$ cat config.mk
export PLATFORM = asap7
export DESIGN_NAME = id_ex_stage
export DESIGN_NICKNAME = d
export VERILOG_FILES = /design/src/rtl/id_ex_stage_pkg.sv /design/src/rtl/id_ex_hazard.sv /design/src/rtl/id_ex_stage.sv
export SDC_FILE = /design/constraint.sdc
export NUM_CORES = 1
export LEC_CHECK = 0
export BUFFER_PORTS_ARGS = -buffer_cell BUFx3_ASAP7_75t_R
export CORE_MARGIN = 1.5
export CORE_UTILIZATION = 38
export CORNER = BC
export CTS_CLUSTER_DIAMETER = 50
export CTS_CLUSTER_SIZE = 10
export DETAILED_ROUTE_END_ITERATION = 16
export PLACE_DENSITY = 0.65
export SYNTH_ARGS = -nofsm -noshare
export SYNTH_HDL_FRONTEND = slang
export SYNTH_SLANG_ARGS = --single-unit
$ cat constraint.sdc
# times in ps, capacitances in fF
create_clock -name clk -period 250 [get_ports clk]
set_clock_uncertainty 15 [all_clocks]
set_input_delay 12.5 -clock clk [delete_from_list [all_inputs] [get_ports clk]]
set_output_delay 12.5 -clock clk [all_outputs]
set_load 0.5 [all_outputs]
$ cat src/rtl/id_ex_stage_pkg.sv
// Shared RV32I control definitions for the ID->EX boundary: opcodes, ValidReg bit
// positions, ALUOp/RegSrc encodings and the packed control bundle.
package id_ex_stage_pkg;

  localparam logic [6:0] OP_LUI    = 7'b0110111;
  localparam logic [6:0] OP_AUIPC  = 7'b0010111;
  localparam logic [6:0] OP_JAL    = 7'b1101111;
  localparam logic [6:0] OP_JALR   = 7'b1100111;
  localparam logic [6:0] OP_BRANCH = 7'b1100011;
  localparam logic [6:0] OP_LOAD   = 7'b0000011;
  localparam logic [6:0] OP_STORE  = 7'b0100011;
  localparam logic [6:0] OP_IMM    = 7'b0010011;
  localparam logic [6:0] OP_REG    = 7'b0110011;

  localparam int VR_RD  = 0;
  localparam int VR_RS1 = 1;
  localparam int VR_RS2 = 2;

  typedef enum logic [1:0] {
    ALU_DECODE = 2'd0,
    ALU_ADD    = 2'd1,
    ALU_SUB    = 2'd2
  } alu_op_e;

  typedef enum logic [1:0] {
    SRC_ALU    = 2'd0,
    SRC_MEM    = 2'd1,
    SRC_PC_IMM = 2'd2,
    SRC_PC4    = 2'd3
  } reg_src_e;

  typedef struct packed {
    logic [1:0] alu_op;
    logic [1:0] reg_src;
    logic       alu_src;
    logic       reg_write;
    logic       mem_read;
    logic       mem_write;
    logic       branch;
    logic       jump;
  } ctrl_t;

  localparam int CTRL_W = $bits(ctrl_t);

endpackage

$ cat src/rtl/id_ex_hazard.sv
// Combinational load-use detector: the instruction in EX is a load whose
// nonzero destination is read by the instruction offered from ID.
module id_ex_hazard #(
  parameter int RA_W = 5
) (
  input  logic            ex_valid,
  input  logic            ex_mem_read,
  input  logic            ex_writes_rd,
  input  logic [RA_W-1:0] ex_rd,
  input  logic            id_valid,
  input  logic            id_uses_rs1,
  input  logic            id_uses_rs2,
  input  logic [RA_W-1:0] id_rs1,
  input  logic [RA_W-1:0] id_rs2,
  output logic            load_use
);

  logic rs1_hit;
  logic rs2_hit;

  assign rs1_hit  = id_uses_rs1 & (id_rs1 == ex_rd);
  assign rs2_hit  = id_uses_rs2 & (id_rs2 == ex_rd);
  assign load_use = ex_valid & ex_mem_read & ex_writes_rd & (ex_rd != '0) &
                    id_valid & (rs1_hit | rs2_hit);

endmodule

$ cat src/rtl/id_ex_stage.sv
// ID->EX pipeline register with load-use bubble insertion and flush.
// Optional ID_EX_PERF_EN adds saturating bubble/flush counters.
module id_ex_stage
  import id_ex_stage_pkg::*;
#(
  parameter int XLEN = 32,
  parameter int RA_W = 5
`ifdef ID_EX_PERF_EN
  ,
  parameter int CNT_W = 32
`endif
) (
  input  logic            clk,
  input  logic            rst_n,
  input  logic            flush,
  input  logic            id_valid,
  output logic            id_ready,
  input  logic [XLEN-1:0] id_pc,
  input  logic [XLEN-1:0] id_rs1_data,
  input  logic [XLEN-1:0] id_rs2_data,
  input  logic [XLEN-1:0] id_imm,
  input  logic [RA_W-1:0] id_rs1,
  input  logic [RA_W-1:0] id_rs2,
  input  logic [RA_W-1:0] id_rd,
  input  logic [2:0]      id_funct3,
  input  logic            id_funct7b5,
  input  logic [2:0]      id_valid_reg,
  input  logic [1:0]      id_alu_op,
  input  logic [1:0]      id_reg_src,
  input  logic            id_alu_src,
  input  logic            id_reg_write,
  input  logic            id_mem_read,
  input  logic            id_mem_write,
  input  logic            id_branch,
  input  logic            id_jump,
  output logic            ex_valid,
  input  logic            ex_ready,
  output logic [XLEN-1:0] ex_pc,
  output logic [XLEN-1:0] ex_rs1_data,
  output logic [XLEN-1:0] ex_rs2_data,
  output logic [XLEN-1:0] ex_imm,
  output logic [RA_W-1:0] ex_rs1,
  output logic [RA_W-1:0] ex_rs2,
  output logic [RA_W-1:0] ex_rd,
  output logic [2:0]      ex_funct3,
  output logic            ex_funct7b5,
  output logic [2:0]      ex_valid_reg,
  output logic [1:0]      ex_alu_op,
  output logic [1:0]      ex_reg_src,
  output logic            ex_alu_src,
  output logic            ex_reg_write,
  output logic            ex_mem_read,
  output logic            ex_mem_write,
  output logic            ex_branch,
  output logic            ex_jump
`ifdef ID_EX_PERF_EN
  ,
  output logic [CNT_W-1:0] perf_bubble_cnt,
  output logic [CNT_W-1:0] perf_flush_cnt
`endif
);

  // Handshake: ID->stage transfers on id_valid & id_ready; stage->EX transfers
  // on ex_valid & ex_ready. id_ready never waits on id_valid except through load_use.
  logic  valid_q;
  ctrl_t ctrl_q;
  ctrl_t ctrl_d;
  logic  free;
  logic  load_use;
  logic  transfer;

  assign ctrl_d = '{alu_op: id_alu_op, reg_src: id_reg_src, alu_src: id_alu_src,
                    reg_write: id_reg_write, mem_read: id_mem_read,
                    mem_write: id_mem_write, branch: id_branch, jump: id_jump};

  assign free     = ~valid_q | ex_ready;
  assign id_ready = free & ~load_use & ~flush;
  assign transfer = id_valid & id_ready;

  id_ex_hazard #(.RA_W(RA_W)) u_hazard (
    .ex_valid    (valid_q),
    .ex_mem_read (ctrl_q.mem_read),
    .ex_writes_rd(ex_valid_reg[VR_RD]),
    .ex_rd       (ex_rd),
    .id_valid    (id_valid),
    .id_uses_rs1 (id_valid_reg[VR_RS1]),
    .id_uses_rs2 (id_valid_reg[VR_RS2]),
    .id_rs1      (id_rs1),
    .id_rs2      (id_rs2),
    .load_use    (load_use)
  );

  always_ff @(posedge clk or negedge rst_n) begin
    if (!rst_n) begin
      valid_q      <= 1'b0;
      ctrl_q       <= '0;
      ex_pc        <= '0;
      ex_rs1_data  <= '0;
      ex_rs2_data  <= '0;
      ex_imm       <= '0;
      ex_rs1       <= '0;
      ex_rs2       <= '0;
      ex_rd        <= '0;
      ex_funct3    <= '0;
      ex_funct7b5  <= 1'b0;
      ex_valid_reg <= '0;
    end else if (flush) begin
      valid_q <= 1'b0;
    end else if (transfer) begin
      valid_q      <= 1'b1;
      ctrl_q       <= ctrl_d;
      ex_pc        <= id_pc;
      ex_rs1_data  <= id_rs1_data;
      ex_rs2_data  <= id_rs2_data;
      ex_imm       <= id_imm;
      ex_rs1       <= id_rs1;
      ex_rs2       <= id_rs2;
      ex_rd        <= id_rd;
      ex_funct3    <= id_funct3;
      ex_funct7b5  <= id_funct7b5;
      ex_valid_reg <= id_valid_reg;
    end else if (free) begin
      valid_q <= 1'b0;
    end
  end

  // Side-effecting controls are masked so a bubble or killed slot can never commit.
  assign ex_valid     = valid_q;
  assign ex_alu_op    = ctrl_q.alu_op;
  assign ex_reg_src   = ctrl_q.reg_src;
  assign ex_alu_src   = ctrl_q.alu_src;
  assign ex_reg_write = ctrl_q.reg_write & valid_q;
  assign ex_mem_read  = ctrl_q.mem_read  & valid_q;
  assign ex_mem_write = ctrl_q.mem_write & valid_q;
  assign ex_branch    = ctrl_q.branch    & valid_q;
  assign ex_jump      = ctrl_q.jump      & valid_q;

`ifdef ID_EX_PERF_EN
  always_ff @(posedge clk or negedge rst_n) begin
    if (!rst_n) begin
      perf_bubble_cnt <= '0;
      perf_flush_cnt  <= '0;
    end else begin
      if (free & load_use & ~flush & (perf_bubble_cnt != '1))
        perf_bubble_cnt <= perf_bubble_cnt + 1'b1;
      if (flush & valid_q & (perf_flush_cnt != '1))
        perf_flush_cnt <= perf_flush_cnt + 1'b1;
    end
  end
`endif

endmodule

$ cat asap7_excerpts/config.mk
# Excerpt of asap7/config.mk
# The design's config.mk overrides what is set with ?=.
export DONT_USE_CELLS          = *x1p*_ASAP7* *xp*_ASAP7*
export DONT_USE_CELLS          += SDF* ICG*
export IO_PLACER_H             ?= M4
export IO_PLACER_V             ?= M5
export PLACE_DENSITY ?= 0.60
export MIN_ROUTING_LAYER       ?= M2
export MIN_CLK_ROUTING_LAYER   ?= M4
export MAX_ROUTING_LAYER       ?= M7
$ cat asap7_excerpts/tech.lef
# Excerpt of asap7/lef/asap7_tech_1x_201209.lef
LAYER M2
  TYPE ROUTING ;
  DIRECTION HORIZONTAL ;
  WIDTH 0.018 ;
  PITCH 0.045 0.036 ;
END M2
LAYER M3
  TYPE ROUTING ;
  DIRECTION VERTICAL ;
  PITCH 0.036 ;
  WIDTH 0.018 ;
END M3
LAYER M4
  TYPE ROUTING ;
  DIRECTION HORIZONTAL ;
  PITCH 0.048 ;
  WIDTH 0.024 ;
END M4
LAYER M5
  TYPE ROUTING ;
  DIRECTION VERTICAL ;
  PITCH 0.048 ;
  WIDTH 0.024 ;
END M5
LAYER M6
  TYPE ROUTING ;
  DIRECTION HORIZONTAL ;
  PITCH 0.064 ;
  WIDTH 0.032 ;
END M6
LAYER M7
  TYPE ROUTING ;
  DIRECTION VERTICAL ;
  PITCH 0.064 ;
  WIDTH 0.032 ;
  TYPE ROUTING ;
  DIRECTION VERTICAL ;
END M7
# Excerpt of asap7/lef/asap7sc7p5t_28_R_1x_220121a.lef
SITE asap7sc7p5t
  CLASS CORE ;
  SIZE 0.054 BY 0.270 ;
END asap7sc7p5t
$ cat asap7_excerpts/setRC.tcl
# Excerpt of asap7/setRC.tcl
# kohm/um and fF/um, for estimates until the routed wires are extracted.
set_layer_rc -layer M2 -resistance 4.62311E-02 -capacitance 1.84542E-01
set_layer_rc -layer M3 -resistance 3.63251E-02 -capacitance 1.53955E-01
set_layer_rc -layer M4 -resistance 2.03083E-02 -capacitance 1.89434E-01
set_layer_rc -layer M5 -resistance 1.93005E-02 -capacitance 1.71593E-01
set_layer_rc -layer M6 -resistance 1.18619E-02 -capacitance 1.76146E-01
set_layer_rc -layer M7 -resistance 1.25311E-02 -capacitance 1.47030E-01
set_wire_rc -signal -resistance 3.23151E-02 -capacitance 1.73323E-01
set_wire_rc -clock -resistance 5.13971E-02 -capacitance 1.44549E-01
$ cat asap7_excerpts/cells.lib
/* Excerpt of the cell library that the flow read, with its values unchanged. It holds, for a
   selection of cell families, the type with the most total area after synthesis (run 1). It also
   covers part of the worst setup path after layout (run 1). Some of that path's arcs have their
   delay table, in full. Of an arc's conditions, only those that set its delay on the path are kept.
   All files have the units and conditions of the first. Everything else is left out. */
/* asap7/lib/NLDM/asap7sc7p5t_AO_RVT_FF_nldm_211120.lib.gz */
library (asap7sc7p5t_AO_RVT_FF_nldm_211120) {
  delay_model : table_lookup;
  capacitive_load_unit (1,ff);
  leakage_power_unit : "1pW";
  time_unit : "1ps";
  voltage_unit : "1V";
  input_threshold_pct_fall : 50;
  input_threshold_pct_rise : 50;
  nom_temperature : 0;
  nom_voltage : 0.77;
  output_threshold_pct_fall : 50;
  output_threshold_pct_rise : 50;
  slew_lower_threshold_pct_fall : 10;
  slew_lower_threshold_pct_rise : 10;
  slew_upper_threshold_pct_fall : 90;
  slew_upper_threshold_pct_rise : 90;
  operating_conditions (PVT_0P77V_0C) {
    process : 1;
    temperature : 0;
    voltage : 0.77;
  }
  lu_table_template (delay_template_7x7_x1) {
    variable_1 : input_net_transition;
    variable_2 : total_output_net_capacitance;
  }
  cell (AOI221x1_ASAP7_75t_R) {
    area : 0.20412;
    leakage_power () {
      value : 61.2019;
    }
    pin (Y) {
      direction : output;
      function : "(!A1 * !B1 * !C) + (!A1 * !B2 * !C) + (!A2 * !B1 * !C) + (!A2 * !B2 * !C)";
      max_capacitance : 46.08;
      timing () {
        related_pin : "B2";
        timing_sense : negative_unate;
        timing_type : combinational;
        when : "(A1 * !A2 * B1 * !C)";
        cell_rise (delay_template_7x7_x1) {
          index_1 ("5, 10, 20, 40, 80, 160, 320");
          index_2 ("0.72, 1.44, 2.88, 5.76, 11.52, 23.04, 46.08");
          values ( \
            "9.91946, 12.6724, 18.1373, 29.0134, 50.7124, 94.0944, 180.863", \
            "11.1408, 13.9264, 19.3774, 30.2737, 51.9856, 95.3481, 182.121", \
            "13.1934, 16.2399, 21.8185, 32.6634, 54.4034, 97.8116, 184.515", \
            "16.0672, 19.7238, 26.0982, 37.548, 59.2754, 102.713, 189.393", \
            "19.9118, 24.6074, 32.3927, 45.8789, 69.0415, 112.424, 198.841", \
            "25.161, 31.0796, 41.1079, 57.8762, 85.389, 131.943, 218.77", \
            "32.4455, 39.9994, 52.6863, 74.0446, 108.615, 163.335, 256.858" \
          );
        }
      }
    }
    pin (A1) {
      direction : input;
      capacitance : 0.975663;
      rise_capacitance : 0.958602;
      fall_capacitance : 0.975663;
    }
    pin (A2) {
      direction : input;
      capacitance : 0.929709;
      rise_capacitance : 0.919729;
      fall_capacitance : 0.929709;
    }
    pin (B1) {
      direction : input;
      capacitance : 0.978058;
      rise_capacitance : 0.962469;
      fall_capacitance : 0.978058;
    }
    pin (B2) {
      direction : input;
      capacitance : 0.937198;
      rise_capacitance : 0.927948;
      fall_capacitance : 0.937198;
    }
    pin (C) {
      direction : input;
      capacitance : 0.953341;
      rise_capacitance : 0.953341;
      fall_capacitance : 0.952166;
    }
  }
}
/* asap7/lib/NLDM/asap7sc7p5t_INVBUF_RVT_FF_nldm_220122.lib.gz */
library (asap7sc7p5t_INVBUF_RVT_FF_nldm_211120) {
  lu_table_template (delay_template_7x7_x1) {
    variable_1 : input_net_transition;
    variable_2 : total_output_net_capacitance;
  }
  cell (BUFx4f_ASAP7_75t_R) {
    area : 0.11664;
    pin (Y) {
      direction : output;
      function : "A";
      max_capacitance : 184.32;
      timing () {
        related_pin : "A";
        timing_sense : positive_unate;
        timing_type : combinational;
        cell_fall (delay_template_7x7_x1) {
          index_1 ("5, 10, 20, 40, 80, 160, 320");
          index_2 ("2.88, 5.76, 11.52, 23.04, 46.08, 92.16, 184.32");
          values ( \
            "12.8191, 15.0062, 18.7808, 25.7411, 39.3084, 66.2967, 120.204", \
            "14.5053, 16.6978, 20.4654, 27.4395, 41.0018, 67.9863, 121.897", \
            "17.5658, 19.7144, 23.497, 30.4303, 44.0261, 70.997, 124.906", \
            "22.1217, 24.4244, 28.3201, 35.3996, 48.9658, 75.9369, 129.852", \
            "28.497, 30.9928, 35.071, 42.2038, 55.8164, 82.6524, 136.587", \
            "37.385, 40.1285, 44.4614, 51.7337, 65.3104, 92.2917, 146.166", \
            "50.1911, 53.2921, 58.1079, 65.806, 79.5884, 106.472, 160.174" \
          );
        }
      }
    }
    pin (A) {
      direction : input;
      capacitance : 1.08995;
      rise_capacitance : 1.08995;
      fall_capacitance : 1.08939;
    }
  }
}
/* asap7/lib/NLDM/asap7sc7p5t_OA_RVT_FF_nldm_211120.lib.gz */
library (asap7sc7p5t_OA_RVT_FF_nldm_211120) {
  cell (OA211x2_ASAP7_75t_R) {
    area : 0.11664;
    leakage_power () {
      value : 109.87;
    }
    pin (Y) {
      direction : output;
      function : "(A1 * B * C) + (A2 * B * C)";
      max_capacitance : 92.16;
    }
    pin (A1) {
      direction : input;
      capacitance : 0.541166;
      rise_capacitance : 0.536639;
      fall_capacitance : 0.541166;
    }
    pin (A2) {
      direction : input;
      capacitance : 0.570419;
      rise_capacitance : 0.570067;
      fall_capacitance : 0.570419;
    }
    pin (B) {
      direction : input;
      capacitance : 0.437017;
      rise_capacitance : 0.437017;
      fall_capacitance : 0.430291;
    }
    pin (C) {
      direction : input;
      capacitance : 0.447261;
      rise_capacitance : 0.447261;
      fall_capacitance : 0.439142;
    }
  }
}
/* asap7/lib/NLDM/asap7sc7p5t_SIMPLE_RVT_FF_nldm_211120.lib.gz */
library (asap7sc7p5t_SIMPLE_RVT_FF_nldm_250407) {
  lu_table_template (delay_template_7x7) {
    variable_1 : input_net_transition;
    variable_2 : total_output_net_capacitance;
  }
  cell (OR4x2_ASAP7_75t_R) {
    area : 0.11664;
    pin (Y) {
      direction : output;
      function : "(A) + (B) + (C) + (D)";
      max_capacitance : 92.16;
      timing () {
        related_pin : "C";
        timing_sense : positive_unate;
        timing_type : combinational;
        cell_fall (delay_template_7x7) {
          index_1 ("5, 10, 20, 40, 80, 160, 320");
          index_2 ("1.44, 2.88, 5.76, 11.52, 23.04, 46.08, 92.16");
          values ( \
            "31.1404, 34.4198, 39.6615, 48.251, 63.0678, 90.5529, 144.235", \
            "32.0426, 35.3186, 40.5636, 49.1541, 63.989, 91.433, 145.147", \
            "33.772, 37.0467, 42.2917, 50.8846, 65.7045, 93.1941, 146.891", \
            "37.1491, 40.4303, 45.6838, 54.2735, 69.1358, 96.5985, 150.297", \
            "42.4906, 45.891, 51.3268, 60.1022, 75.159, 102.717, 156.422", \
            "51.7701, 55.3121, 60.8943, 69.8834, 85.1029, 112.961, 166.775", \
            "67.8466, 71.6508, 77.6112, 86.9934, 102.537, 130.508, 184.479" \
          );
        }
      }
    }
    pin (A) {
      direction : input;
      capacitance : 0.656953;
      rise_capacitance : 0.656953;
      fall_capacitance : 0.655805;
    }
    pin (B) {
      direction : input;
      capacitance : 0.61397;
      rise_capacitance : 0.602273;
      fall_capacitance : 0.61397;
    }
    pin (C) {
      direction : input;
      capacitance : 0.611683;
      rise_capacitance : 0.599487;
      fall_capacitance : 0.611683;
    }
    pin (D) {
      direction : input;
      capacitance : 0.629715;
      rise_capacitance : 0.616013;
      fall_capacitance : 0.629715;
    }
  }
}
/* asap7/lib/NLDM/asap7sc7p5t_SEQ_RVT_FF_nldm_220123.lib */
library (asap7sc7p5t_SEQ_RVT_FF_nldm_220123) {
  cell (DFFASRHQNx1_ASAP7_75t_R) {
    area : 0.37908;
    leakage_power () {
      value : 190.671;
    }
    pin (QN) {
      direction : output;
      function : "IQN";
      max_capacitance : 46.08;
    }
    pin (CLK) {
      direction : input;
      capacitance : 0.503152;
      rise_capacitance : 0.503152;
      fall_capacitance : 0.502958;
    }
    pin (D) {
      direction : input;
      capacitance : 0.623429;
      rise_capacitance : 0.623429;
      fall_capacitance : 0.620511;
    }
    pin (RESETN) {
      direction : input;
      capacitance : 0.802909;
      rise_capacitance : 0.802909;
      fall_capacitance : 0.800303;
    }
    pin (SETN) {
      direction : input;
      capacitance : 1.16446;
      rise_capacitance : 1.16211;
      fall_capacitance : 1.16446;
    }
    ff (IQN,IQNN) {
      clear : "!SETN";
      clocked_on : "CLK";
      next_state : "!D";
      preset : "!RESETN";
    }
  }
}
Word-level counts from Yosys, hierarchy flattened
Index checks and enable logic that the tools add are counted.
{"block": "op_classes", "eq_ne": 2, "n_mux": 3, "bitwise": 19, "reduce_logical": 3}
{"operator": "1-bit AND", "count": 14}
{"operator": "5-bit == test", "count": 2}
{"operator": "5-bit nonzero test", "count": 1}
{"operator": "1-bit two-way mux", "count": 3}
{"operator": "1-bit inverter", "count": 3}
{"operator": "3-bit nonzero test", "count": 1}
{"operator": "1-bit bitwise OR", "count": 2}
{"operator": "2-bit AND reduction", "count": 1}
{"block": "word_totals", "reg_bits": 161, "input_bits": 165, "out_inout_bits": 162, "elab_cells": 46}

Longest topological paths before layout
Gate-level depths: netlist (run 1).
{"block": "logic_depth", "depth_word": 11, "depth_mapped": 8, "depth_no_buf": 4}

Hierarchy
A second synthesis (run 1) with hierarchy kept.
{"block": "hier_totals", "hier_cells": 745, "area_unflattened_um2": 108.067}
{"module": "id_ex_stage", "instances": 1, "cells_each": 728, "area_each_um2": 105.676, "seq_area_each_um2": 61.032}
{"module": "id_ex_hazard", "instances": 1, "cells_each": 17, "area_each_um2": 2.391, "seq_area_each_um2": 0.000}

Worst setup path before layout (run 1)
OpenSTA, ideal clock, no wires.
{"block": "synth_path", "path_kind": "register to register", "from": "register ex_rd[0]", "to": "register ctrl_q (netlist bit ex_alu_op[0])", "setup_time_ps": 14.8, "t_arrival_ps": 198.1, "required_time_ps": 220.2, "slack_ps": 22.1, "stages_incl_launch_ff": 7, "path_buffers": 2, "synth_period_minus_slack_ps": 227.9, "cell_sequence": "DFFASRHQNx1 -> XOR2x2 -> AND4x2 -> BUFx2 -> BUFx2 -> AO221x1 -> OA211x2"}
{"block": "synth_via", "elab_chain_cells": 9, "elab_cells_between_ends": 14, "classes_between": "eq/ne (2); bitwise (10); reduce/logical (2)"}
{"item": "start: declaration", "line_no": "id_ex_stage.sv:44", "rtl": "output logic [RA_W-1:0] ex_rd,"}
{"item": "start signal: assignment", "line_no": "id_ex_stage.sv:118", "rtl": "ex_rd <= id_rd;"}
{"item": "5-bit == test, or another cell as far along", "line_no": "id_ex_hazard.sv:21", "rtl": "assign rs1_hit = id_uses_rs1 & (id_rs1 == ex_rd);"}
{"item": "1-bit AND, on equally long branches", "line_no": "id_ex_hazard.sv:21, id_ex_hazard.sv:22, id_ex_hazard.sv:23"}
{"item": "1-bit bitwise OR / 1-bit AND (equally long branches)", "line_no": "id_ex_hazard.sv:24, id_ex_hazard.sv:23"}
{"item": "1-bit AND *", "line_no": "id_ex_hazard.sv:24", "rtl": "id_valid & (rs1_hit | rs2_hit);"}
{"item": "1-bit inverter *", "line_no": "id_ex_stage.sv:77", "rtl": "assign id_ready = free & ~load_use & ~flush;"}
{"item": "1-bit AND * (2 in series)", "line_no": "id_ex_stage.sv:77"}
{"item": "1-bit AND *", "line_no": "id_ex_stage.sv:78", "rtl": "assign transfer = id_valid & id_ready;"}
{"item": "2-bit AND reduction (no source line) *"}
{"item": "end signal: assignment", "line_no": "id_ex_stage.sv:111", "rtl": "ctrl_q <= ctrl_d;"}
{"item": "end: declaration", "line_no": "id_ex_stage.sv:66", "rtl": "ctrl_t ctrl_q;"}
Mark *: on every way between the ends. The rest lies on a longest branch, timed or not.
A chain may end at the register's enable or synchronous reset.

Worst setup path after layout (run 1)
{"block": "layout_path", "from": "register ex_rd[0]", "to": "register ex_rs2_data[28]"}
{"block": "layout_via", "elab_chain_cells": 9, "elab_cells_between_ends": 14, "classes_between": "eq/ne (2); bitwise (10); reduce/logical (2)"}
{"item": "5-bit == test, or another cell as far along", "line_no": "id_ex_hazard.sv:21"}
{"item": "1-bit AND, on equally long branches", "line_no": "id_ex_hazard.sv:21, id_ex_hazard.sv:22, id_ex_hazard.sv:23"}
{"item": "1-bit bitwise OR / 1-bit AND (equally long branches)", "line_no": "id_ex_hazard.sv:24, id_ex_hazard.sv:23"}
{"item": "1-bit AND *", "line_no": "id_ex_hazard.sv:24"}
{"item": "1-bit inverter *", "line_no": "id_ex_stage.sv:77"}
{"item": "1-bit AND * (2 in series)", "line_no": "id_ex_stage.sv:77"}
{"item": "1-bit AND *", "line_no": "id_ex_stage.sv:78"}
{"item": "2-bit AND reduction (no source line) *"}
{"item": "end signal: assignment", "line_no": "id_ex_stage.sv:114", "rtl": "ex_rs2_data <= id_rs2_data;"}
{"item": "end: declaration", "line_no": "id_ex_stage.sv:40", "rtl": "output logic [XLEN-1:0] ex_rs2_data,"}
Marked as above.

The excerpt's cells in the synthesized netlist (run 1)
{"cell_type": "DFFASRHQNx1", "count": 161, "area_um2": 61.032}
{"cell_type": "AOI221x1", "count": 158, "area_um2": 32.251}
{"cell_type": "OA211x2", "count": 159, "area_um2": 18.546}
{"cell_type": "BUFx4f", "count": 16, "area_um2": 1.866}
{"cell_type": "OR4x2", "count": 1, "area_um2": 0.117}
{"cell_type": "other types (24)", "count": 1398, "area_um2": 121.378}
{"cell_type": "total", "count": 1893, "area_um2": 235.190}

Worst setup path after layout (run 1), arc by arc
With extracted wires. A load is pins plus wire; the timer also models wire resistance, so a delay can differ from the table's value at that load.
{"block": "layout_launch", "path_kind": "register to register", "launch_clk_at_ps": 63.3}
{"cell_type": "DFFASRHQNx1", "arc": "CLK to QN", "edge_in_out": "rise to fall", "wire_delay_in_ps": 0.0, "in_slew_ps": 10.8, "output_load_fF": 1.47, "arc_delay_ps": 42.3}
{"cell_type": "BUFx3", "arc": "A to Y", "edge_in_out": "fall to fall", "wire_delay_in_ps": 0.1, "in_slew_ps": 19.2, "output_load_fF": 0.87, "arc_delay_ps": 16.0}
{"cell_type": "BUFx3", "arc": "A to Y", "edge_in_out": "fall to fall", "wire_delay_in_ps": 0.1, "in_slew_ps": 5.3, "output_load_fF": 1.85, "arc_delay_ps": 12.7}
{"cell_type": "AND5x1", "arc": "B to Y", "edge_in_out": "fall to fall", "wire_delay_in_ps": 0.1, "in_slew_ps": 6.6, "output_load_fF": 0.93, "arc_delay_ps": 15.6}
{"cell_type": "OR4x2", "arc": "C to Y", "edge_in_out": "fall to fall", "wire_delay_in_ps": 0.1, "in_slew_ps": 7.9, "output_load_fF": 5.77, "arc_delay_ps": 39.9}
{"cell_type": "BUFx10", "arc": "A to Y", "edge_in_out": "fall to fall", "wire_delay_in_ps": 0.4, "in_slew_ps": 24.1, "output_load_fF": 38.92, "arc_delay_ps": 23.7}
{"cell_type": "BUFx4f", "arc": "A to Y", "edge_in_out": "fall to fall", "wire_delay_in_ps": 28.4, "in_slew_ps": 91.6, "output_load_fF": 7.32, "arc_delay_ps": 33.2}
{"cell_type": "AOI221x1", "arc": "B2 to Y", "edge_in_out": "fall to rise", "wire_delay_in_ps": 0.6, "in_slew_ps": 15.6, "output_load_fF": 0.70, "arc_delay_ps": 12.2}
{"cell_type": "OA211x2", "arc": "B to Y", "edge_in_out": "rise to rise", "wire_delay_in_ps": 0.1, "in_slew_ps": 15.7, "output_load_fF": 0.90, "arc_delay_ps": 21.1}
{"block": "layout_path_end", "t_arrival_ps": 309.9, "required_time_ps": 281.5, "slack_ps": -28.5}

==> results of run 1 <==
==> worst max-delay path, stage by stage, from the launching register on <==
cell and delay, ps:
DFFASRHQNx1 42, BUFx3 16, BUFx3 13, AND5x1 16, OR4x2 40, BUFx10 24
BUFx4f 33, AOI221x1 12, OA211x2 21
==> repair_timing <==
action,4_1_cts,5_1_grt
setup endpoints to repair,1,152
hold endpoints to repair,321,0
setup buffers,12,24
gates cloned,2,30
hold buffers,332,0
pin swaps,5,94
gates resized for setup,5,128
==> placed cells by master (no fill, tap or decap), types with 5 or more instances in the layout <==
cell type    Yosys  routed
AND2x2         160     158
BUFx24           0       7
AND4x1         160     160
BUFx12f          2      29
OR2x2          161     160
AO221x1        158     158
INVx4            0       5
AOI221x1       158     158
BUFx2          221     332
INVx1          321     321
DFFASRHQNx1    161     161
OR4x1          158     158
OA211x2        159     159
TIEHIx1          1     161
BUFx4f          16       9
BUFx3            9     395
BUFx16f          0      20
XOR2x2           8       8
INVx5            0       5
BUFx6f          18      52
==> kinds of logic after synthesis <==
kind of cell    count (synthesis)  synth area share [%]
compound gates                482                  31.8
flops                         161                  26.0
other cells                     1                0.0186
simple gates                  650                  26.2
xor+xnor                       10                 0.694
buf+inv                       589                  15.3
==> cell type report <==
class,count,area (um2)
fillers,2983,298
multi-input cells,1143,138
repair buffers,831,79.9
flip-flops and latches,161,61.0
inverters,323,14.2
tie cells,161,7.04
clock buffers,21,5.80
well taps,182,5.31
clock inverters,11,0.991
==> per-layer routing <==
| metal | global-route usage, % | routed length, um |
|---|---|---|
| M6 | 0 | 1 |
| M2 | 26.9 | 2620 |
| M5 | 3.06 | 331 |
| M4 | 3.91 | 1320 |
| M3 | 25.1 | 4120 |
| M7 | 0.123 | 9 |
==> power by group <==
| group | internal (mW) | switching (mW) | total (mW) |
|---|---|---|---|
| registers | 0.998 | 0.166 | 1.16 |
| clock network | 0.686 | 0.497 | 1.18 |
| logic | 1.06 | 0.895 | 1.96 |
| total | 2.75 | 1.56 | 4.30 |
==> final timing paths <==
kind / depth (start not counted) / endpoint / start
max: 8 / ex_rs2_data[28] / ex_rd[0]
min: 7 / ex_valid_reg[0] / id_valid_reg[0]
max reg2reg: 8 / ex_rs2_data[28] / ex_rd[0]
min reg2reg: 2 / ctrl_q[3] / ctrl_q[3]
max in group asynchronous: 7 / ex_rs2_data[5] / rst_n
min in group asynchronous: 6 / ex_rs1_data[30] / rst_n
==> results_dict.tcl, run 1 <==
set metrics [dict create \
    rsz0062_at_grt "yes" \
    wl_per_cell_um 2.97 \
    avgSynthCellArea_um2 0.124 \
    max-clock-path-buffers 2 \
    die_w_um 27.9 \
    p_total_mw 4.30 \
    peakVddDrop_uv 5930 \
    gr-usage-all-layers_pct 12.1 \
    io_pins 327 \
    ys.warnings.count 1 \
    start_kind "flip-flop" \
    crit_arrival_ps 310 \
    rrSetupSlack_ps -28 \
    drtIter0Drc 918 \
    post-route-util_pct 51.2 \
    cap_violations 0 \
    gp_congestion 0.566 \
    violations "negative setup slack" \
    start_util_pct 38.5 \
    synth_cell_type_count 29 \
    grt_max_degree 83 \
    clock.fmax_ghz 3.59 \
    drc 0 \
    hold_viol_final 0 \
    row_count 91 \
    die_area_um2 777 \
    grt_remaining_overflow 0 \
    syn_inst 1893 \
    pwr_density_cell_nw_per_um2 13800 \
    synth_seq_cells 161 \
    antennaDiodeCount 0 \
    area_growth_pct 32.9 \
    cts-root-buf "BUFx8" \
    drt_first_pass_iters 5 \
    numCtsBuffers 17 \
    portBuffers 326 \
    worst_slew_pin_slew_ps 169 \
    grt_pass1_wl_um 12100 \
    cts_max_level 4 \
    synth_ff_type "DFFASRHQNx1" \
    fin_crit_sh_pct 111 \
    drive_gt1_share_pct 51.3 \
    cts_tree "built" \
    outcome "finished with violations" \
    ys_seq_area_share_pct 26.0 \
    synth_top_area_cell "DFFASRHQNx1" \
    fin_area_um2 313 \
    coreArea_um2 610 \
    dpl_cell_area_um2 269 \
    crit_required_ps 281 \
    clock_latency_ps 64 \
    ant_nets 0 \
    wl_um 8410 \
    async_flop_share_pct 100 \
    vias 24300 \
    hpwl_um 5140 \
    yosysMostFrequentCell "INVx1" \
    fp.dieH_um 27.9 \
    layout_min_cycle_time_ps 278 \
    synth.top_cells.by_count "INVx1, BUFx2, DFFASRHQNx1, OR2x2" \
    synth_top_area_share_pct 26.0 \
    hold_ws_ps 3.46 \
    holdCritPathClass "in -> reg" \
    cts.sinks 161 \
    stdcell_count 2833 \
    dpl.cell_count 2404 \
    finalWorstSetupSlack_ps -28.5 \
    synth.area.top_cells "DFFASRHQNx1, AOI221x1, AO221x1, OA211x2, AND4x1" \
    tns_ps -1477 \
    cp_max_fo 17 \
    cts.clk_slew.worst_paths_ps 13 \
    setup_violations 138 \
    power.leakage_nw 186 \
    crit_type "reg -> reg" \
    grt_pass1_vias 21800 \
    preCtsSetupSlack_ps 12.5 \
    max_slew_margin_pct 47.3 \
    slew_violations 0 \
    routed_via_density 8.58 \
    synthesis.area_um2 235 \
    worstSetupEndpointType "flip-flop" \
    nets 2803 \
]
No activity file was read; power rests on OpenSTA's default activity.
==> run 2: changes to the inputs <==
--- a/config.mk
+++ b/config.mk
@@ -13,6 +13,7 @@
 export CTS_CLUSTER_SIZE = 10
 export DETAILED_ROUTE_END_ITERATION = 16
 export PLACE_DENSITY = 0.65
+export REMOVE_ABC_BUFFERS = 1
 export SYNTH_ARGS = -nofsm -noshare
 export SYNTH_HDL_FRONTEND = slang
 export SYNTH_SLANG_ARGS = --single-unit
==> results_dict.tcl, run 2 (same netlist as run 1, synthesis figures left out) <==
set metrics [dict create \
    outcome "finished with violations" \
    violations "negative setup slack" \
    drive_gt1_share_pct 51.1 \
    vias 24200 \
    drc 0 \
    drt_first_pass_iters 6 \
    fin_area_um2 309 \
    grt_remaining_overflow 0 \
    dpl_cell_area_um2 269 \
    antennaDiodeCount 0 \
    cap_violations 0 \
    routed_via_density 8.59 \
    coreArea_um2 610 \
    post-route-util_pct 50.5 \
    hpwl_um 5150 \
    hold_ws_ps 0.256 \
    worstSetupEndpointType "flip-flop" \
    nets 2791 \
    dpl.cell_count 2418 \
    final_common_cell "BUFx3" \
    layout_min_cycle_time_ps 268 \
    tns_ps -719 \
    finalWorstSetupSlack_ps -17.5 \
    preCtsSetupSlack_ps 6.15 \
    max_slew_margin_pct 29.2 \
    drtIter0Drc 962 \
    crit_type "reg -> reg" \
    ant_nets 0 \
    clock_latency_ps 59 \
    row_count 91 \
    cts_max_level 4 \
    rsz0062_at_grt "yes" \
    start_kind "flip-flop" \
    cts-root-buf "BUFx8" \
    stdcell_count 2821 \
    clock.fmax_ghz 3.74 \
    regArea_um2 61.0 \
    hold_viol_final 0 \
    grt_pass1_vias 21600 \
    m3_length_um 3960 \
    holdCritPathClass "in -> reg" \
    fin_crit_sh_pct 107 \
    multi_input_comb_area_um2 138 \
    io_pins 327 \
    m4_length_um 1310 \
    crit_required_ps 282 \
    grt_pass1_wl_um 12100 \
    n_fill_cell 2944 \
    setup_violations 88 \
    slew_violations 0 \
    wl_m2_um 2640 \
    cts.sinks 161 \
    peakVddDrop_uv 5760 \
    max-clock-path-buffers 2 \
    mostFrequentLayoutCells "BUFx3, BUFx2, INVx1, DFFASRHQNx1, TIEHIx1" \
    die_area_um2 777 \
    numCtsBuffers 17 \
    p_total_mw 4.35 \
    area_growth_pct 31.2 \
    worst_slew_pin_slew_ps 227 \
    gp_congestion 0.575 \
    die_w_um 27.9 \
    crit_arrival_ps 300 \
    power.leakage_nw 176 \
    grt_max_degree 87 \
    wl_per_cell_um 2.92 \
    wl_um 8250 \
    fp.dieH_um 27.9 \
    cp_max_fo 71 \
    gr-usage-all-layers_pct 12.1 \
    portBuffers 326 \
    cts.clk_slew.worst_paths_ps 12 \
    start_util_pct 38.5 \
    cts_tree "built" \
    pwr_density_cell_nw_per_um2 14100 \
]
==> run 2: changes by cell type in the layout (fill, tap and decap cells not counted), sizes merged <==
cell and delta:
INV -3, NOR2 -1, BUF -10, CKINVDC +2
==> run 2: worst paths after layout <==
path	startpoint	end	slack, ps	cells after the start
setup reg to reg	ex_rd[2]	ex_pc[30]	-18	5
setup / recovery	ex_rd[2]	ex_pc[30]	-18	5
hold / removal	id_pc[1]	ex_pc[1]	0.3	6
max in group asynchronous	rst_n	ex_imm[3]	133	8
hold reg to reg	ctrl_q[3]	ctrl_q[3]	37	2
min in group asynchronous	rst_n	ex_imm[7]	2	7
==> run 2: power breakdown <==
part	switching [mW]	internal, mW
Combinational	0.880	1.01
Sequential	0.169	0.998
Clock	0.507	0.779
==> run 2: metal layers <==
layer / part of all wire (%) / vias up / GRT usage [%]
M4: 16 / 327 / 3.72
M7: 0 / - / 0
M5: 4.0 / 4 / 3.10
M1: - / 8324 / -
M3: 48 / 2695 / 24.1
M2: 32 / 12900 / 28.1
M6: 0.049 / 0 / 0
==> run 2: cell type report <==
cell class | count | share of cell area, %
clock buffers | 22 | 2.10
inverters | 323 | 4.61
repair buffers | 820 | 24.2
tie cells | 161 | 2.28
well taps | 182 | 1.72
flip-flops and latches | 161 | 19.8
clock inverters | 10 | 0.454
multi-input cells | 1142 | 44.8
==> run 2: what timing repair did <==
action | in CTS | in global routing
gates resized for setup | 8 | 50
pin swaps | 10 | 55
cloned | 1 | 13
setup buffers | 11 | 13
setup endpoints to repair | 1 | 123
hold endpoints to repair | 321 | 4
hold buffers | 331 | 4
==> run 2: critical path, cell delays in order (launching register included) <==
cell         delay (ps)
DFFASRHQNx1          53
XOR2x2               31
AND2x4               19
BUFx24               22
AO221x1              38
OA211x2              20
==> run 3: changes to the inputs <==
==> constraint.sdc (replaced) <==
# times in ps, capacitances in fF
create_clock -name clk -period 310 [get_ports clk]
set_clock_uncertainty 15 [all_clocks]
set_input_delay 15.5 -clock clk [delete_from_list [all_inputs] [get_ports clk]]
set_output_delay 15.5 -clock clk [all_outputs]
set_load 0.5 [all_outputs]
==> results_dict.tcl, run 3 (same netlist as run 1, synthesis figures left out) <==
set metrics [dict create \
    outcome "finished with violations" \
    violations "negative setup slack" \
    grt_max_degree 94 \
    portBuffers 326 \
    cts.sinks 161 \
    nets 2714 \
    hold_path_depth 5 \
    regToRegEndpoint "ex_rs1_data[13]" \
    die_area_um2 777 \
    cap_violations 0 \
    grt_remaining_overflow 0 \
    tns_ps -0.190 \
    crit_start "ex_rd[2]" \
    numCtsBuffers 17 \
    peakVddDrop_uv 5380 \
    row_count 91 \
    gp_congestion 0.565 \
    cts_tree "built" \
    finalWorstSetupSlack_ps -0.190 \
    worstHoldEndpoint "ex_rs1_data[7]" \
    coreArea_um2 610 \
    setup_violations 1 \
    ant_nets 0 \
    holdCritStartpoint "id_rs1_data[7]" \
    vias 23400 \
    crit_type "reg -> reg" \
    r2r-start "ex_rd[2]" \
    start_kind "flip-flop" \
    dpl_cell_area_um2 264 \
    max-clock-path-buffers 2 \
    path_cells "XOR2x2 > AND4x2 > BUFx3 > BUFx24 > AO221x1 > OA211x2" \
    fin_crit_sh_pct 100 \
    rrSetupSlack_ps -0.2 \
    pwr_density_cell_nw_per_um2 11400 \
    cts-resized-gates 0 \
    worstSetupEndpointType "flip-flop" \
    cp_max_fo 80 \
    cts.clk_slew.worst_paths_ps 11 \
    grt_pass1_vias 21200 \
    power.leakage_nw 160 \
    drt_first_pass_iters 6 \
    hold_ws_ps 4.55 \
    final_common_cell "BUFx3" \
    start_util_pct 38.5 \
    critPathMaxStageDelay_ps 48 \
    crit_arrival_ps 340 \
    worst_slew_pin_slew_ps 298 \
    io_pins 327 \
    clock.fmax_ghz 3.22 \
    wl_um 7920 \
    crit_required_ps 340 \
    drive_gt1_share_pct 49.6 \
    rsz0062_at_grt "no" \
    stdcell_count 2744 \
    r2r_cells 6 \
    drc 0 \
    layout_min_cycle_time_ps 310 \
    routed_via_density 8.52 \
    crit_buf_inv 2 \
    area_growth_pct 26.1 \
    post-route-util_pct 48.6 \
    crit_family "compound AO/OA/AOI/OAI gates" \
    cts-root-buf "BUFx8" \
    fin_area_um2 296 \
    grt_pass1_wl_um 11900 \
    wl_per_cell_um 2.89 \
    mostFrequentLayoutCells "BUFx3, BUFx2, INVx1, DFFASRHQNx1, TIEHIx1" \
    gr-usage-all-layers_pct 11.9 \
    preCtsSetupSlack_ps 26.0 \
    dpl.cell_count 2370 \
    drtIter0Drc 955 \
    p_total_mw 3.37 \
    holdCritPathClass "in -> reg" \
    hold_viol_final 0 \
    fp.dieH_um 27.9 \
    hpwl_um 4840 \
    cts_max_level 4 \
    max_slew_margin_pct 6.72 \
    cpMaxStageDelayCell "DFFASRHQNx1" \
    antennaDiodeCount 0 \
    slew_violations 0 \
    die_w_um 27.9 \
    clock_latency_ps 63 \
]
-- run 3: cell types whose count changed in the layout (fill, tap and decap cells not counted), moves of 3 or more --
cell,change
INVx4,+3
BUFx4,-3
BUFx4f,-11
BUFx6f,-21
BUFx2,-4
BUFx16f,-3
BUFx12,-3
BUFx3,-21
BUFx12f,-14
-- run 3: worst min-delay path, stage by stage --
cell and delay [ps]:
BUFx2 10, BUFx3 13, OR4x1 11, AO221x1 12, OA211x2 16
-- run 3: timing repair --
| action | 4_1_cts | 5_1_grt |
|---|---|---|
| setup buffers | 11 | 2 |
| pin swaps | 1 | 6 |
| hold buffers | 329 | 1 |
| cloned | 0 | 0 |
| hold endpoints to repair | 216 | 1 |
| setup endpoints to repair | 1 | 22 |
-- run 3: area by class of cell --
cell class	instances	area, um2
well taps	182	5.31
clock inverters	10	0.889
clock buffers	22	6.20
repair buffers	743	63.7
tie cells	161	7.04
inverters	323	14.2
fillers	3013	314
multi-input cells	1142	138
flip-flops and latches	161	61.0
-- run 3: how the worst max path moves through the flow --
stage	to	cells past startpoint
finish	ex_rs1_data[13]	6
global route	ex_rs1_data[13]	6
CTS	id_ready	7
detailed placement	ex_rs2_data[31]	5
global placement	ex_pc[31]	5
floorplan	id_ready	3
-- run 3: where the power goes --
part           internal, mW  switching, mW  total [mW]  leakage (nW)
Combinational         0.756          0.686        1.44           135
Sequential            0.805          0.134       0.940          18.3
Clock                 0.591          0.396       0.986          6.84
Total                  2.15           1.22        3.37           160
-- run 3: per-layer routing --
| layer | vias to the layer above | wire length, um | GRT usage [%] |
|---|---|---|---|
| M1 | 8171 | - | - |
| M5 | 2 | 297 | 2.72 |
| M4 | 315 | 1250 | 4.23 |
| M6 | 0 | 0 | 0 |
| M2 | 12400 | 2520 | 26.6 |
| M3 | 2459 | 3850 | 24.5 |
| M7 | - | 0 | 0 |
